### src/rtl/frq_edge_meter_if.sv
// Control/result bundle between a measurement client and frq_edge_meter.
// The client drives the request side; the meter drives the result side.
interface frq_edge_meter_if #(
    parameter int CNT_W = 16
);
    logic [2:0]       gate_sel;
    logic             start;
    logic             continuous;
    logic [CNT_W-1:0] count_out;
    logic             count_valid;
    logic             overflow;
    logic             busy;

    modport master (
        output gate_sel, start, continuous,
        input  count_out, count_valid, overflow, busy
    );

    modport slave (
        input  gate_sel, start, continuous,
        output count_out, count_valid, overflow, busy
    );
endinterface

### src/rtl/frq_edge_meter.sv
// Gated frequency meter: counts synchronized rising edges of the divided clock
// over a 2^(8+gate_sel) cycle window and publishes the count with a valid strobe.
//
// state | meaning
// IDLE  | waiting for start or continuous
// GATE  | window open, gate counter running, rises counted
// DONE  | one-cycle result slot, count_valid high
module frq_edge_meter #(
    parameter int SYNC_STAGES = 2,
    parameter int CNT_W       = 16,
    parameter int GATE_W      = 16
) (
    input  logic              clk,
    input  logic              reset_n,
    input  logic              sig_in,
    frq_edge_meter_if.slave   bus
);

    typedef enum logic [1:0] {
        IDLE = 2'd0,
        GATE = 2'd1,
        DONE = 2'd2
    } state_t;

    state_t                   state;
    logic [SYNC_STAGES-1:0]   sync_q;
    logic                     history_q;
    logic                     rise;
    logic [GATE_W-1:0]        gate_cnt;
    logic [CNT_W-1:0]         edge_cnt;
    logic [CNT_W-1:0]         edge_next;
    logic                     ovf_flag;
    logic                     ovf_next;
    logic                     sat;
    logic [CNT_W-1:0]         count_out_q;
    logic                     count_valid_q;
    logic                     overflow_q;
    logic                     busy_q;

    // Window length minus one, since the terminal cycle is the one seeing zero.
    function automatic logic [GATE_W-1:0] gate_load(input logic [2:0] sel);
        logic [31:0] n;
        n = 32'd1 << (32'd8 + 32'(sel));
        return GATE_W'(n - 32'd1);
    endfunction

    always_ff @(posedge clk or negedge reset_n) begin
        if (!reset_n) begin
            sync_q    <= '0;
            history_q <= 1'b0;
        end else begin
            sync_q    <= {sync_q[SYNC_STAGES-2:0], sig_in};
            history_q <= sync_q[SYNC_STAGES-1];
        end
    end

    assign rise      = sync_q[SYNC_STAGES-1] & ~history_q;
    assign sat       = &edge_cnt;
    assign edge_next = (rise && !sat) ? edge_cnt + CNT_W'(1) : edge_cnt;
    assign ovf_next  = ovf_flag | (rise & sat);

    always_ff @(posedge clk or negedge reset_n) begin
        if (!reset_n) begin
            state         <= IDLE;
            gate_cnt      <= '0;
            edge_cnt      <= '0;
            ovf_flag      <= 1'b0;
            count_out_q   <= '0;
            count_valid_q <= 1'b0;
            overflow_q    <= 1'b0;
            busy_q        <= 1'b0;
        end else begin
            count_valid_q <= 1'b0;
            case (state)
                IDLE: begin
                    if (bus.start || bus.continuous) begin
                        state    <= GATE;
                        gate_cnt <= gate_load(bus.gate_sel);
                        edge_cnt <= '0;
                        ovf_flag <= 1'b0;
                        busy_q   <= 1'b1;
                    end
                end
                GATE: begin
                    edge_cnt <= edge_next;
                    ovf_flag <= ovf_next;
                    // Publish on the terminal edge so the result is visible during DONE,
                    // including any rise that lands in the last window cycle.
                    if (gate_cnt == '0) begin
                        state         <= DONE;
                        count_out_q   <= edge_next;
                        overflow_q    <= ovf_next;
                        count_valid_q <= 1'b1;
                    end else begin
                        gate_cnt <= gate_cnt - GATE_W'(1);
                    end
                end
                DONE: begin
                    if (bus.continuous) begin
                        state    <= GATE;
                        gate_cnt <= gate_load(bus.gate_sel);
                        edge_cnt <= '0;
                        ovf_flag <= 1'b0;
                    end else begin
                        state  <= IDLE;
                        busy_q <= 1'b0;
                    end
                end
                default: begin
                    state  <= IDLE;
                    busy_q <= 1'b0;
                end
            endcase
        end
    end

    assign bus.count_out   = count_out_q;
    assign bus.count_valid = count_valid_q;
    assign bus.overflow    = overflow_q;
    assign bus.busy        = busy_q;

endmodule
### src/flat_wrapper.sv
// flat-port wrapper written by rule: the top's interface ports become plain ports
module frq_edge_meter_flat 
#(
    parameter int SYNC_STAGES = 2,
    parameter int CNT_W       = 16,
    parameter int GATE_W      = 16
)
  (clk, reset_n, sig_in, bus_gate_sel, bus_start, bus_continuous, bus_count_out, bus_count_valid, bus_overflow, bus_busy);
  frq_edge_meter_if #(.CNT_W(CNT_W)) bus_i ();
  input  logic clk;
  input  logic reset_n;
  input  logic sig_in;
  input wire logic [$bits(bus_i.gate_sel)-1:0] bus_gate_sel;
  input wire logic [$bits(bus_i.start)-1:0] bus_start;
  input wire logic [$bits(bus_i.continuous)-1:0] bus_continuous;
  output wire logic [$bits(bus_i.count_out)-1:0] bus_count_out;
  output wire logic [$bits(bus_i.count_valid)-1:0] bus_count_valid;
  output wire logic [$bits(bus_i.overflow)-1:0] bus_overflow;
  output wire logic [$bits(bus_i.busy)-1:0] bus_busy;
  assign bus_i.gate_sel = bus_gate_sel;
  assign bus_i.start = bus_start;
  assign bus_i.continuous = bus_continuous;
  assign bus_count_out = bus_i.count_out;
  assign bus_count_valid = bus_i.count_valid;
  assign bus_overflow = bus_i.overflow;
  assign bus_busy = bus_i.busy;
  frq_edge_meter #(.SYNC_STAGES(SYNC_STAGES), .CNT_W(CNT_W), .GATE_W(GATE_W)) u_core (.clk(clk), .reset_n(reset_n), .sig_in(sig_in), .bus(bus_i));
endmodule
### config.mk
export PLATFORM = asap7
export DESIGN_NAME = frq_edge_meter_flat
export DESIGN_NICKNAME = d
export VERILOG_FILES = /design/src/rtl/frq_edge_meter_if.sv /design/src/rtl/frq_edge_meter.sv /design/src/flat_wrapper.sv
export SDC_FILE = /design/constraint.sdc
export NUM_CORES = 1
export LEC_CHECK = 0
export ABC_AREA = 0
export BUFFER_PORTS_ARGS = -buffer_cell BUFx3_ASAP7_75t_R
export CORE_MARGIN = 0.5
export CORE_UTILIZATION = 56
export CORNER = TC
export CTS_BUF_LIST = BUFx2_ASAP7_75t_R
export DETAILED_ROUTE_END_ITERATION = 7
export GPL_ROUTABILITY_DRIVEN = 0
export PLACE_DENSITY = 0.79
export SYNTH_ARGS = -nofsm -noshare
export SYNTH_HDL_FRONTEND = slang
export SYNTH_SLANG_ARGS = --single-unit
### constraint.sdc
# times in ps, capacitances in fF
create_clock -name clk -period 440 [get_ports clk]
set_clock_uncertainty 10 [all_clocks]
set_input_delay 22 -clock clk [delete_from_list [all_inputs] [get_ports clk]]
set_output_delay 22 -clock clk [all_outputs]
set_load 1 [all_outputs]
==> impl_metrics.toml, run 1 <==
[logic_synthesis]
ys_async_sr_fraction_pct = 100.0
ys_dominant_reg_cell = "DFFASRHQNx1"
netlist_area_pre_place_sq_um = 49.02
postSynthRegisterBits = 57
ys_seq_area_share_pct = 44.08
yosysUniqueCellTypes = 41
yosysWarnings = 1
syn_inst = 345
synthesis.area_per_instance_sq_um = 0.1421

[setup_path]
setup.worst_path.end_class = "register"
worstSetupPathType = "reg2reg"
worst-path-max-fanout = 19
ff2ff_setup_slack_ps = 47
timing.rr.start = "u_core.gate_cnt[1]"
critPathRequiredTime_ps = 474
worstPathArrival_ps = 428
critical_path.reg2reg.endpoint = "u_core.gate_cnt[7]"
worst_r2r_path_depth = 7
worstSetupStartpoint = "u_core.gate_cnt[1]"
worst_setup_path_endpoint = "u_core.gate_cnt[7]"
timing.critical_path.from_type = "register"

[global_route]
grt_start_max_net_pins = 58
grt_pass1_wl_mm = 1.448
groute.usage.overall_pct = 10.39
global_route_overflow = 0
number_of_global_route_vias_before_repair = 3143

[route]
drtPass1Iterations = 4
drc = 0
detail_route.wirelength_um = 873
routed_via_density = 6.919
route.vias.total = 3522
detail_route.iter0.violations = 50
ant_nets = 0
routed_wire_length_per_instance_um = 1.715

[status]
outcome = "complete, no violations"

[sta]
timing.final.crit_share_pct = 89.35
totalNegativeSetupSlack_ps = 0
timing.final.ws_setup_ps = 46.86
timing_hold_violations_final = 0
tightestPinTransition_ps = 268.9
maxSlewViolCount = 0
rsz0062_at_grt = "false"
timing.fmax_ghz = 2.544
slew-limit-headroom_pct = 15.97
report.final.setup_viol = 0
final_period_minus_worst_setup_slack_ps = 393.1

[die]
floorplan.die_area_sq_um = 107.2
floorplan.initialDensity_pct = 57.49
floorplan.io_pins = 27
rows = 34
die-height_um = 10.36
design.core.area_sq_um = 85.26
chipWidth_um = 10.36

[pwr]
proportion_of_total_power_due_to_net_switching_pct = 37.65
switch_pwr_uw = 132.8
power_share_of_the_clock_group_pct = 25.3
internal_power_uw = 220.0
vdd_drop_max_mv = 2.037
power_density_nw_per_um2 = 6257
power_leakage_nw = 43.93
combPwrFrac_pct = 25.9
power.share.sequential_pct = 48.9

[cells_and_area]
num_antenna_cells = 0
drive_gt1_share_pct = 29.93
final_util_pct = 66.14
final_cell_mix = "DFFASRHQNx1, TIEHIx1, INVx1"
register_area_sq_um = 21.61
num-fill-cells = 477
final_design_area_no_fill_sq_um = 56.40
fin_nets = 444
area_growth_pct = 15.05
multiInputGateArea_sq_um = 23.58

[clock_tree]
cts_buffers = 9
cts_max_level = 3
cts_repair_resize_count = 0
tritoncts_num_sinks = 57
cts_root_buffer = "BUFx2"
tritoncts = "done"
clk-insertion-delay-late_ps = 63
cts-root-to-sink-buffers = 2
clk_pin_slew_ps = 29

[job]
max_capacitance_violation_total = 0

[worst_hold_path]
timing.hold.worst.class = "in2reg"
hp-start = "bus_gate_sel[1]"

[placed_design]
place_ws_ps = 52.94
port_buffers = 26
dpl.hpwl_um = 617.1
detailed_place.area_sq_um = 54.54
## registers in the layout (all words and copies together) (netlist names)
register,count
u_core.bus.busy,1
u_core.bus.count_out,16
u_core.bus.count_valid,1
u_core.bus.overflow,1
u_core.edge_cnt,16
u_core.gate_cnt,16
u_core.history_q,1
u_core.ovf_flag,1
u_core.state,2
u_core.sync_q,2
## area by class of cell
cell class / count / area share [%]
sequential: 57 / 38.31
inverter: 48 / 3.852
timing repair buffer: 40 / 5.972
tap: 68 / 3.516
multi-input combinational: 223 / 41.80
tie: 57 / 4.421
clock buffer: 11 / 1.422
clock inverter: 5 / 0.6980
## how the worst min path moves through the flow
stage	to	slack [ps]	depth (start not counted)
6_report	u_core.gate_cnt[12]	5	5
3_3_place_gp	u_core.sync_q[0]	16	1
5_1_grt	u_core.gate_cnt[12]	2	5
4_1_cts	u_core.gate_cnt[12]	4	5
2_1_floorplan	u_core.bus.busy	-9	0
3_5_place_dp	u_core.sync_q[0]	16	1
## Yosys cell counts (3+ instances only)
cell type,count,area [sq um]
OR5x1,4,0.4666
AO32x1,4,0.4666
AO21x2,8,0.8165
DFFASRHQNx1,57,21.61
OR3x1,20,1.750
NOR2x1,10,0.8748
OA211x2,6,0.6998
AOI21x1,9,1.050
OAI21x1,15,1.750
NAND2x2,3,0.4374
OR2x2,6,0.5249
NAND2x1,13,1.137
AND4x1,13,1.327
BUFx3,3,0.2624
INVx1,47,2.056
OA21x2,24,2.449
AND2x2,12,1.050
AND3x1,11,0.9623
BUFx6f,3,0.4374
AO21x1,28,2.449
BUFx2,9,0.6561
XNOR2x2,8,1.283
OR4x1,9,0.9185
## what timing repair did
action	CTS	global route
hold buffers	9	0
endpoints found under the hold margin	62	0
setup buffers	0	0
## logic make-up after synthesis
logic type | after synthesis | synth area share (%)
flops | 57 | 44.08
xor+xnor | 13 | 4.343
simple gates | 106 | 20.58
buf+inv | 64 | 7.733
compound gates | 104 | 23.17
other cells | 1 | 0.08923
## through the flow
| stage | std cells | hold slack [ps] | total power [mW] |
|---|---|---|---|
| 2_1_floorplan | 401 | -9.163 | 0.2538 |
| 3_3_place_gp | 484 | 16.00 | 0.2631 |
| 3_5_place_dp | 484 | 16.07 | 0.2652 |
| 4_1_cts | 509 | 4.081 | 0.3528 |
| 5_1_grt | 509 | 1.949 | 0.3648 |
| 6_report | 509 | 5.250 | 0.3528 |
## metal layers
layer / track usage [%] / part of all wire (%) / wire length, um
M2: 26.87 / 38 / 334
M3: 19.14 / 48 / 418
M4: 2.124 / 11 / 100
M5: 3.247 / 2.2 / 19
M6: 0 / 0 / 0
M7: 0 / 0 / 0
## power by group through the flow
stage / clock, mW / sequential [mW] / combinational [mW]
after CTS: 0.0900 / 0.172 / 0.0911
after global routing: 0.0948 / 0.174 / 0.0959
after floorplan: 0 / 0.168 / 0.0854
after detailed placement: 0 / 0.176 / 0.0895
after global placement: 0 / 0.175 / 0.0884
final: 0.0892 / 0.172 / 0.0913
## worst max-delay path, cell delays in order, from the launching register on
cell and delay [ps]:
DFFASRHQNx1 83, AND4x2 56, AND3x1 59, NAND2x2 39
NAND2x2 43, INVx6 27, OAI21x1 23, XOR2x1 27
No activity file was read; power rests on OpenSTA's default activity.
==> run 2, diff against run 1 <==
==> constraint.sdc (replaced) <==
# times in ps, capacitances in fF
create_clock -name clk -period 370 [get_ports clk]
set_clock_uncertainty 10 [all_clocks]
set_input_delay 18.5 -clock clk [delete_from_list [all_inputs] [get_ports clk]]
set_output_delay 18.5 -clock clk [all_outputs]
set_load 1 [all_outputs]
==> impl_metrics.toml, run 2 (synthesized netlist as in run 1, its figures left out) <==
[status]
outcome = "complete, no violations"

[placed_design]
dpl.hpwl_um = 664.1
place_ws_ps = 27.61
detailed_place.area_sq_um = 55.86
dp_cells = 499
port_buffers = 26

[clock_tree]
tritoncts = "done"
cts-root-to-sink-buffers = 2
post_cts_setup_buffer_count = 0
cts_repair_resize_count = 0
holdBufCountCts = 11
cts_max_level = 3
cts_buffers = 9
tritoncts_num_sinks = 57
clk_pin_slew_ps = 29
clk-insertion-delay-late_ps = 62
cts_root_buffer = "BUFx2"

[global_route]
groute.usage.overall_pct = 11.04
grt_pass1_wl_mm = 1.532
grt_start_max_net_pins = 58
number_of_global_route_vias_before_repair = 3266
global_route_overflow = 0

[sta]
timing.final.ws_setup_ps = 19.69
timing.final.crit_share_pct = 94.68
timing_hold_violations_final = 0
slew-limit-headroom_pct = 21.06
totalNegativeSetupSlack_ps = 0
timing.fmax_ghz = 2.855
maxSlewViolCount = 0
rsz0062_at_grt = "false"
final_period_minus_worst_setup_slack_ps = 350.3
fin_worst_hold_slack_ps = 7.319
tightestPinTransition_ps = 252.6
report.final.setup_viol = 0

[die]
rows = 34
chipWidth_um = 10.36
floorplan.initialDensity_pct = 57.49
floorplan.die_area_sq_um = 107.2
design.core.area_sq_um = 85.26
die-height_um = 10.36
floorplan.io_pins = 27

[cells_and_area]
final_util_pct = 67.80
final_cell_mix = "DFFASRHQNx1, TIEHIx1, INVx1"
drive_gt1_share_pct = 32.53
final_design_area_no_fill_sq_um = 57.81
num_antenna_cells = 0
fin_nets = 461
area_growth_pct = 17.94
num-fill-cells = 461
finish.cell_count_without_fillers = 526

[pwr]
power_density_nw_per_um2 = 7369
power_share_of_the_clock_group_pct = 23.8
switch_pwr_uw = 158.7
combPwrFrac_pct = 29.9
proportion_of_total_power_due_to_net_switching_pct = 37.26
total_power_uw = 426.0
power.share.sequential_pct = 46.3
internal_power_uw = 267.3
vdd_drop_max_mv = 2.485
power_leakage_nw = 46.64

[route]
route.vias.total = 3610
ant_nets = 0
drc = 0
drtPass1Iterations = 3
dr_wl_m4_um = 100
detail_route.iter0.violations = 71
m3RoutedLength_um = 480
drt-m2-wl_um = 324
detail_route.wirelength_um = 921
routed_wire_length_per_instance_um = 1.751
routed_via_density = 6.863

[setup_path]
worst_r2r_path_depth = 6
critical_path_cell_count = 6
worst-path-max-fanout = 11
worstPathArrival_ps = 396
ordered_list_of_cells_on_the_worst_path = "OR5x1 -> OR4x1 -> NAND2x1 -> OR4x1 -> XNOR2x2 -> AO32x1"
setup.worst_path.end_class = "register"
cpLargestDelayFamily = "simple AND/OR/NAND/NOR gates"
ff2ff_setup_slack_ps = 20
cpPeakStageDelay_ps = 76
crit_slowest_cell = "DFFASRHQNx1"
worstSetupPathType = "reg2reg"
path_common_cell = "OR4x1"
worst-path-buf-inv = 0
critPathRequiredTime_ps = 416
timing.critical_path.from_type = "register"

[worst_hold_path]
hold_depth = 6
timing.hold.worst.class = "in2reg"

[job]
max_capacitance_violation_total = 0
## run 2: layer usage
metal	vias to the layer above	track usage [%]	share of wire (%)
M1	1351	-	-
M2	2001	26.52	35
M3	236	22.08	52
M4	22	2.907	11
M5	0	2.629	1.7
M6	0	0	0
M7	-	0	0
## run 2: final cells by class
| class | instances | area [sq um] | area share, % |
|---|---|---|---|
| Timing Repair Buffer | 57 | 4.826 | 8.348 |
| Tap cell | 68 | 1.983 | 3.430 |
| Tie cell | 57 | 2.493 | 4.313 |
| Clock buffer | 10 | 0.7290 | 1.261 |
| Multi-Input combinational cell | 223 | 23.58 | 40.78 |
| Sequential cell | 57 | 21.61 | 37.38 |
| Inverter | 48 | 2.172 | 3.758 |
| Clock inverter | 6 | 0.4228 | 0.7314 |
## run 2: final timing paths
kind	start	to
max in group asynchronous	reset_n	u_core.bus.count_out[12]
hold reg to reg	u_core.sync_q[0]	u_core.sync_q[1]
min in group asynchronous	reset_n	u_core.gate_cnt[10]
setup reg to reg	u_core.edge_cnt[10]	u_core.edge_cnt[3]
setup / recovery	u_core.edge_cnt[10]	u_core.edge_cnt[3]
hold / removal	bus_gate_sel[2]	u_core.gate_cnt[15]
## run 2: worst register-to-register path: cells and delay by family, from the launching register on
| kind | cells | stage delay [ps] |
|---|---|---|
| compound gates | 1 | 32 |
| xor+xnor | 1 | 37 |
| flops | 1 | 76 |
| simple gates | 4 | 190 |
## run 2: power groups by stage
stage / registers, mW / clock network (mW) / logic (mW)
floorplan: 0.200 / 0 / 0.102
global placement: 0.200 / 0 / 0.123
detailed placement: 0.201 / 0 / 0.125
CTS: 0.197 / 0.103 / 0.126
global route: 0.199 / 0.109 / 0.133
finish: 0.197 / 0.101 / 0.127
==> run 3, diff against run 2 <==
==> constraint.sdc (replaced) <==
# times in ps, capacitances in fF
create_clock -name clk -period 370 [get_ports clk]
set_clock_uncertainty 10 [all_clocks]
set_input_delay 111 -clock clk [delete_from_list [all_inputs] [get_ports clk]]
set_output_delay 111 -clock clk [all_outputs]
set_load 1 [all_outputs]
==> impl_metrics.toml, run 3 (synthesized netlist as in run 1, its figures left out) <==
[route]
routed_wire_length_per_instance_um = 1.762
drtPass1Iterations = 4
drc = 0
detail_route.iter0.violations = 132
routed_via_density = 6.813
ant_nets = 0
route.vias.total = 3488
detail_route.wirelength_um = 902

[sta]
final_period_minus_worst_setup_slack_ps = 355.0
report.final.setup_viol = 0
slew-limit-headroom_pct = 41.09
timing_hold_violations_final = 0
tightestPinTransition_ps = 188.5
rsz0062_at_grt = "false"
totalNegativeSetupSlack_ps = 0
maxSlewViolCount = 0
timing.fmax_ghz = 2.817
timing.final.crit_share_pct = 95.95

[placed_design]
dpl.hpwl_um = 642.2
port_buffers = 26
dp_cells = 497

[pwr]
switch_pwr_uw = 156.9
power_density_nw_per_um2 = 7385
combPwrFrac_pct = 29.8
proportion_of_total_power_due_to_net_switching_pct = 37.45
internal_power_uw = 261.9
total_power_uw = 418.9
power_share_of_the_clock_group_pct = 22.9
power.share.sequential_pct = 47.3
power_leakage_nw = 45.30
vdd_drop_max_mv = 1.848

[setup_path]
worst-path-max-fanout = 11
worst_setup_path_endpoint = "u_core.edge_cnt[3]"
critical_path.reg2reg.endpoint = "u_core.edge_cnt[3]"
crit_slowest_cell = "DFFASRHQNx1"
timing.critical_path.from_type = "register"
worstPathArrival_ps = 401
cpPeakStageDelay_ps = 79
worstSetupPathType = "reg2reg"
worst_r2r_path_depth = 6
ordered_list_of_cells_on_the_worst_path = "OR5x1 -> OR4x1 -> NAND2x1 -> OR4x1 -> XNOR2x2 -> AO32x1"
path_common_cell = "OR4x1"
worstSetupStartpoint = "u_core.edge_cnt[11]"
ff2ff_setup_slack_ps = 15
timing.rr.start = "u_core.edge_cnt[11]"
critPathRequiredTime_ps = 416
setup.worst_path.end_class = "register"

[clock_tree]
cts_root_buffer = "BUFx2"
cts-root-to-sink-buffers = 2
clk-insertion-delay-late_ps = 62
tritoncts = "done"
holdBufCountCts = 0
cts_repair_resize_count = 0
cts_max_level = 3
tritoncts_num_sinks = 57
clk_pin_slew_ps = 31
post_cts_setup_buffer_count = 0
cts_buffers = 9

[cells_and_area]
final_cell_mix = "DFFASRHQNx1, TIEHIx1, INVx1"
area_growth_pct = 15.70
fin_nets = 448
final_util_pct = 66.52
register_area_sq_um = 21.61
num-fill-cells = 450
num_antenna_cells = 0
finish.cell_count_without_fillers = 512
multiInputGateArea_sq_um = 23.58
drive_gt1_share_pct = 30.41

[die]
floorplan.initialDensity_pct = 57.49
die-height_um = 10.36
chipWidth_um = 10.36
floorplan.io_pins = 27
floorplan.die_area_sq_um = 107.2
design.core.area_sq_um = 85.26
rows = 34

[worst_hold_path]
hold_depth = 1
timing.hold.worst.class = "reg2reg"

[global_route]
groute.usage.overall_pct = 10.82
global_route_overflow = 0
grt_pass1_wl_mm = 1.489
grt_start_max_net_pins = 58
number_of_global_route_vias_before_repair = 3216

[status]
outcome = "complete, no violations"

[job]
max_capacitance_violation_total = 0
==> run 3: cell types whose count changed in the layout (fill, tap and decap cells not counted) <==
cell   previous run  this run
BUFx2            21         9
BUFx3            46        44
INVx2             3         5
INVx3             2         0
INVx4             0         1
INVx5             1         0
==> run 3: worst min-delay path by stage <==
stage | startpoint | endpoint | slack [ps]
2_1_floorplan | u_core.sync_q[0] | u_core.sync_q[1] | 37
3_3_place_gp | u_core.sync_q[0] | u_core.sync_q[1] | 38
3_5_place_dp | u_core.sync_q[0] | u_core.sync_q[1] | 38
4_1_cts | sig_in | u_core.sync_q[0] | 31
5_1_grt | sig_in | u_core.sync_q[0] | 27
6_report | u_core.sync_q[0] | u_core.sync_q[1] | 33
==> run 3: critical path, delay by kind of cell (launching register included) <==
kind,cells,cell delay (ps)
flip-flops,1,79
AND/OR/NAND/NOR,4,189
AO/OA/AOI/OAI,1,31
XOR/XNOR,1,38
==> run 3: per-layer routing <==
layer / wire, um / global-route usage [%]
M4: 85 / 2.124
M5: 21 / 3.634
M6: 0 / 0
M3: 468 / 21.31
M7: 0 / 0
M2: 326 / 26.11
==> run 3: through the flow <==
step,setup slack (ps),instance area [sq um],hold slack [ps]
after detailed placement,21.48,55.68,37.97
after CTS,19.45,56.72,30.61
after global placement,30.31,55.68,37.63
final,14.99,56.72,32.94
after global routing,6.443,56.72,26.51
after floorplan,45.16,51.47,36.63
==> run 3: area by class of cell <==
| cell class | count | area share (%) |
|---|---|---|
| Sequential cell | 57 | 38.10 |
| Timing Repair Buffer | 44 | 6.787 |
| Inverter | 48 | 3.830 |
| Clock inverter | 6 | 0.6684 |
| Clock buffer | 9 | 1.157 |
| Tie cell | 57 | 4.396 |
| Tap cell | 68 | 3.496 |
| Multi-Input combinational cell | 223 | 41.57 |
==> run 3: power groups by stage <==
stage	combinational [mW]	sequential (mW)	clock [mW]
after detailed placement	0.124	0.201	0
after CTS	0.124	0.197	0.0973
after global routing	0.131	0.199	0.103
after global placement	0.122	0.200	0
after floorplan	0.102	0.200	0
final	0.125	0.198	0.0961
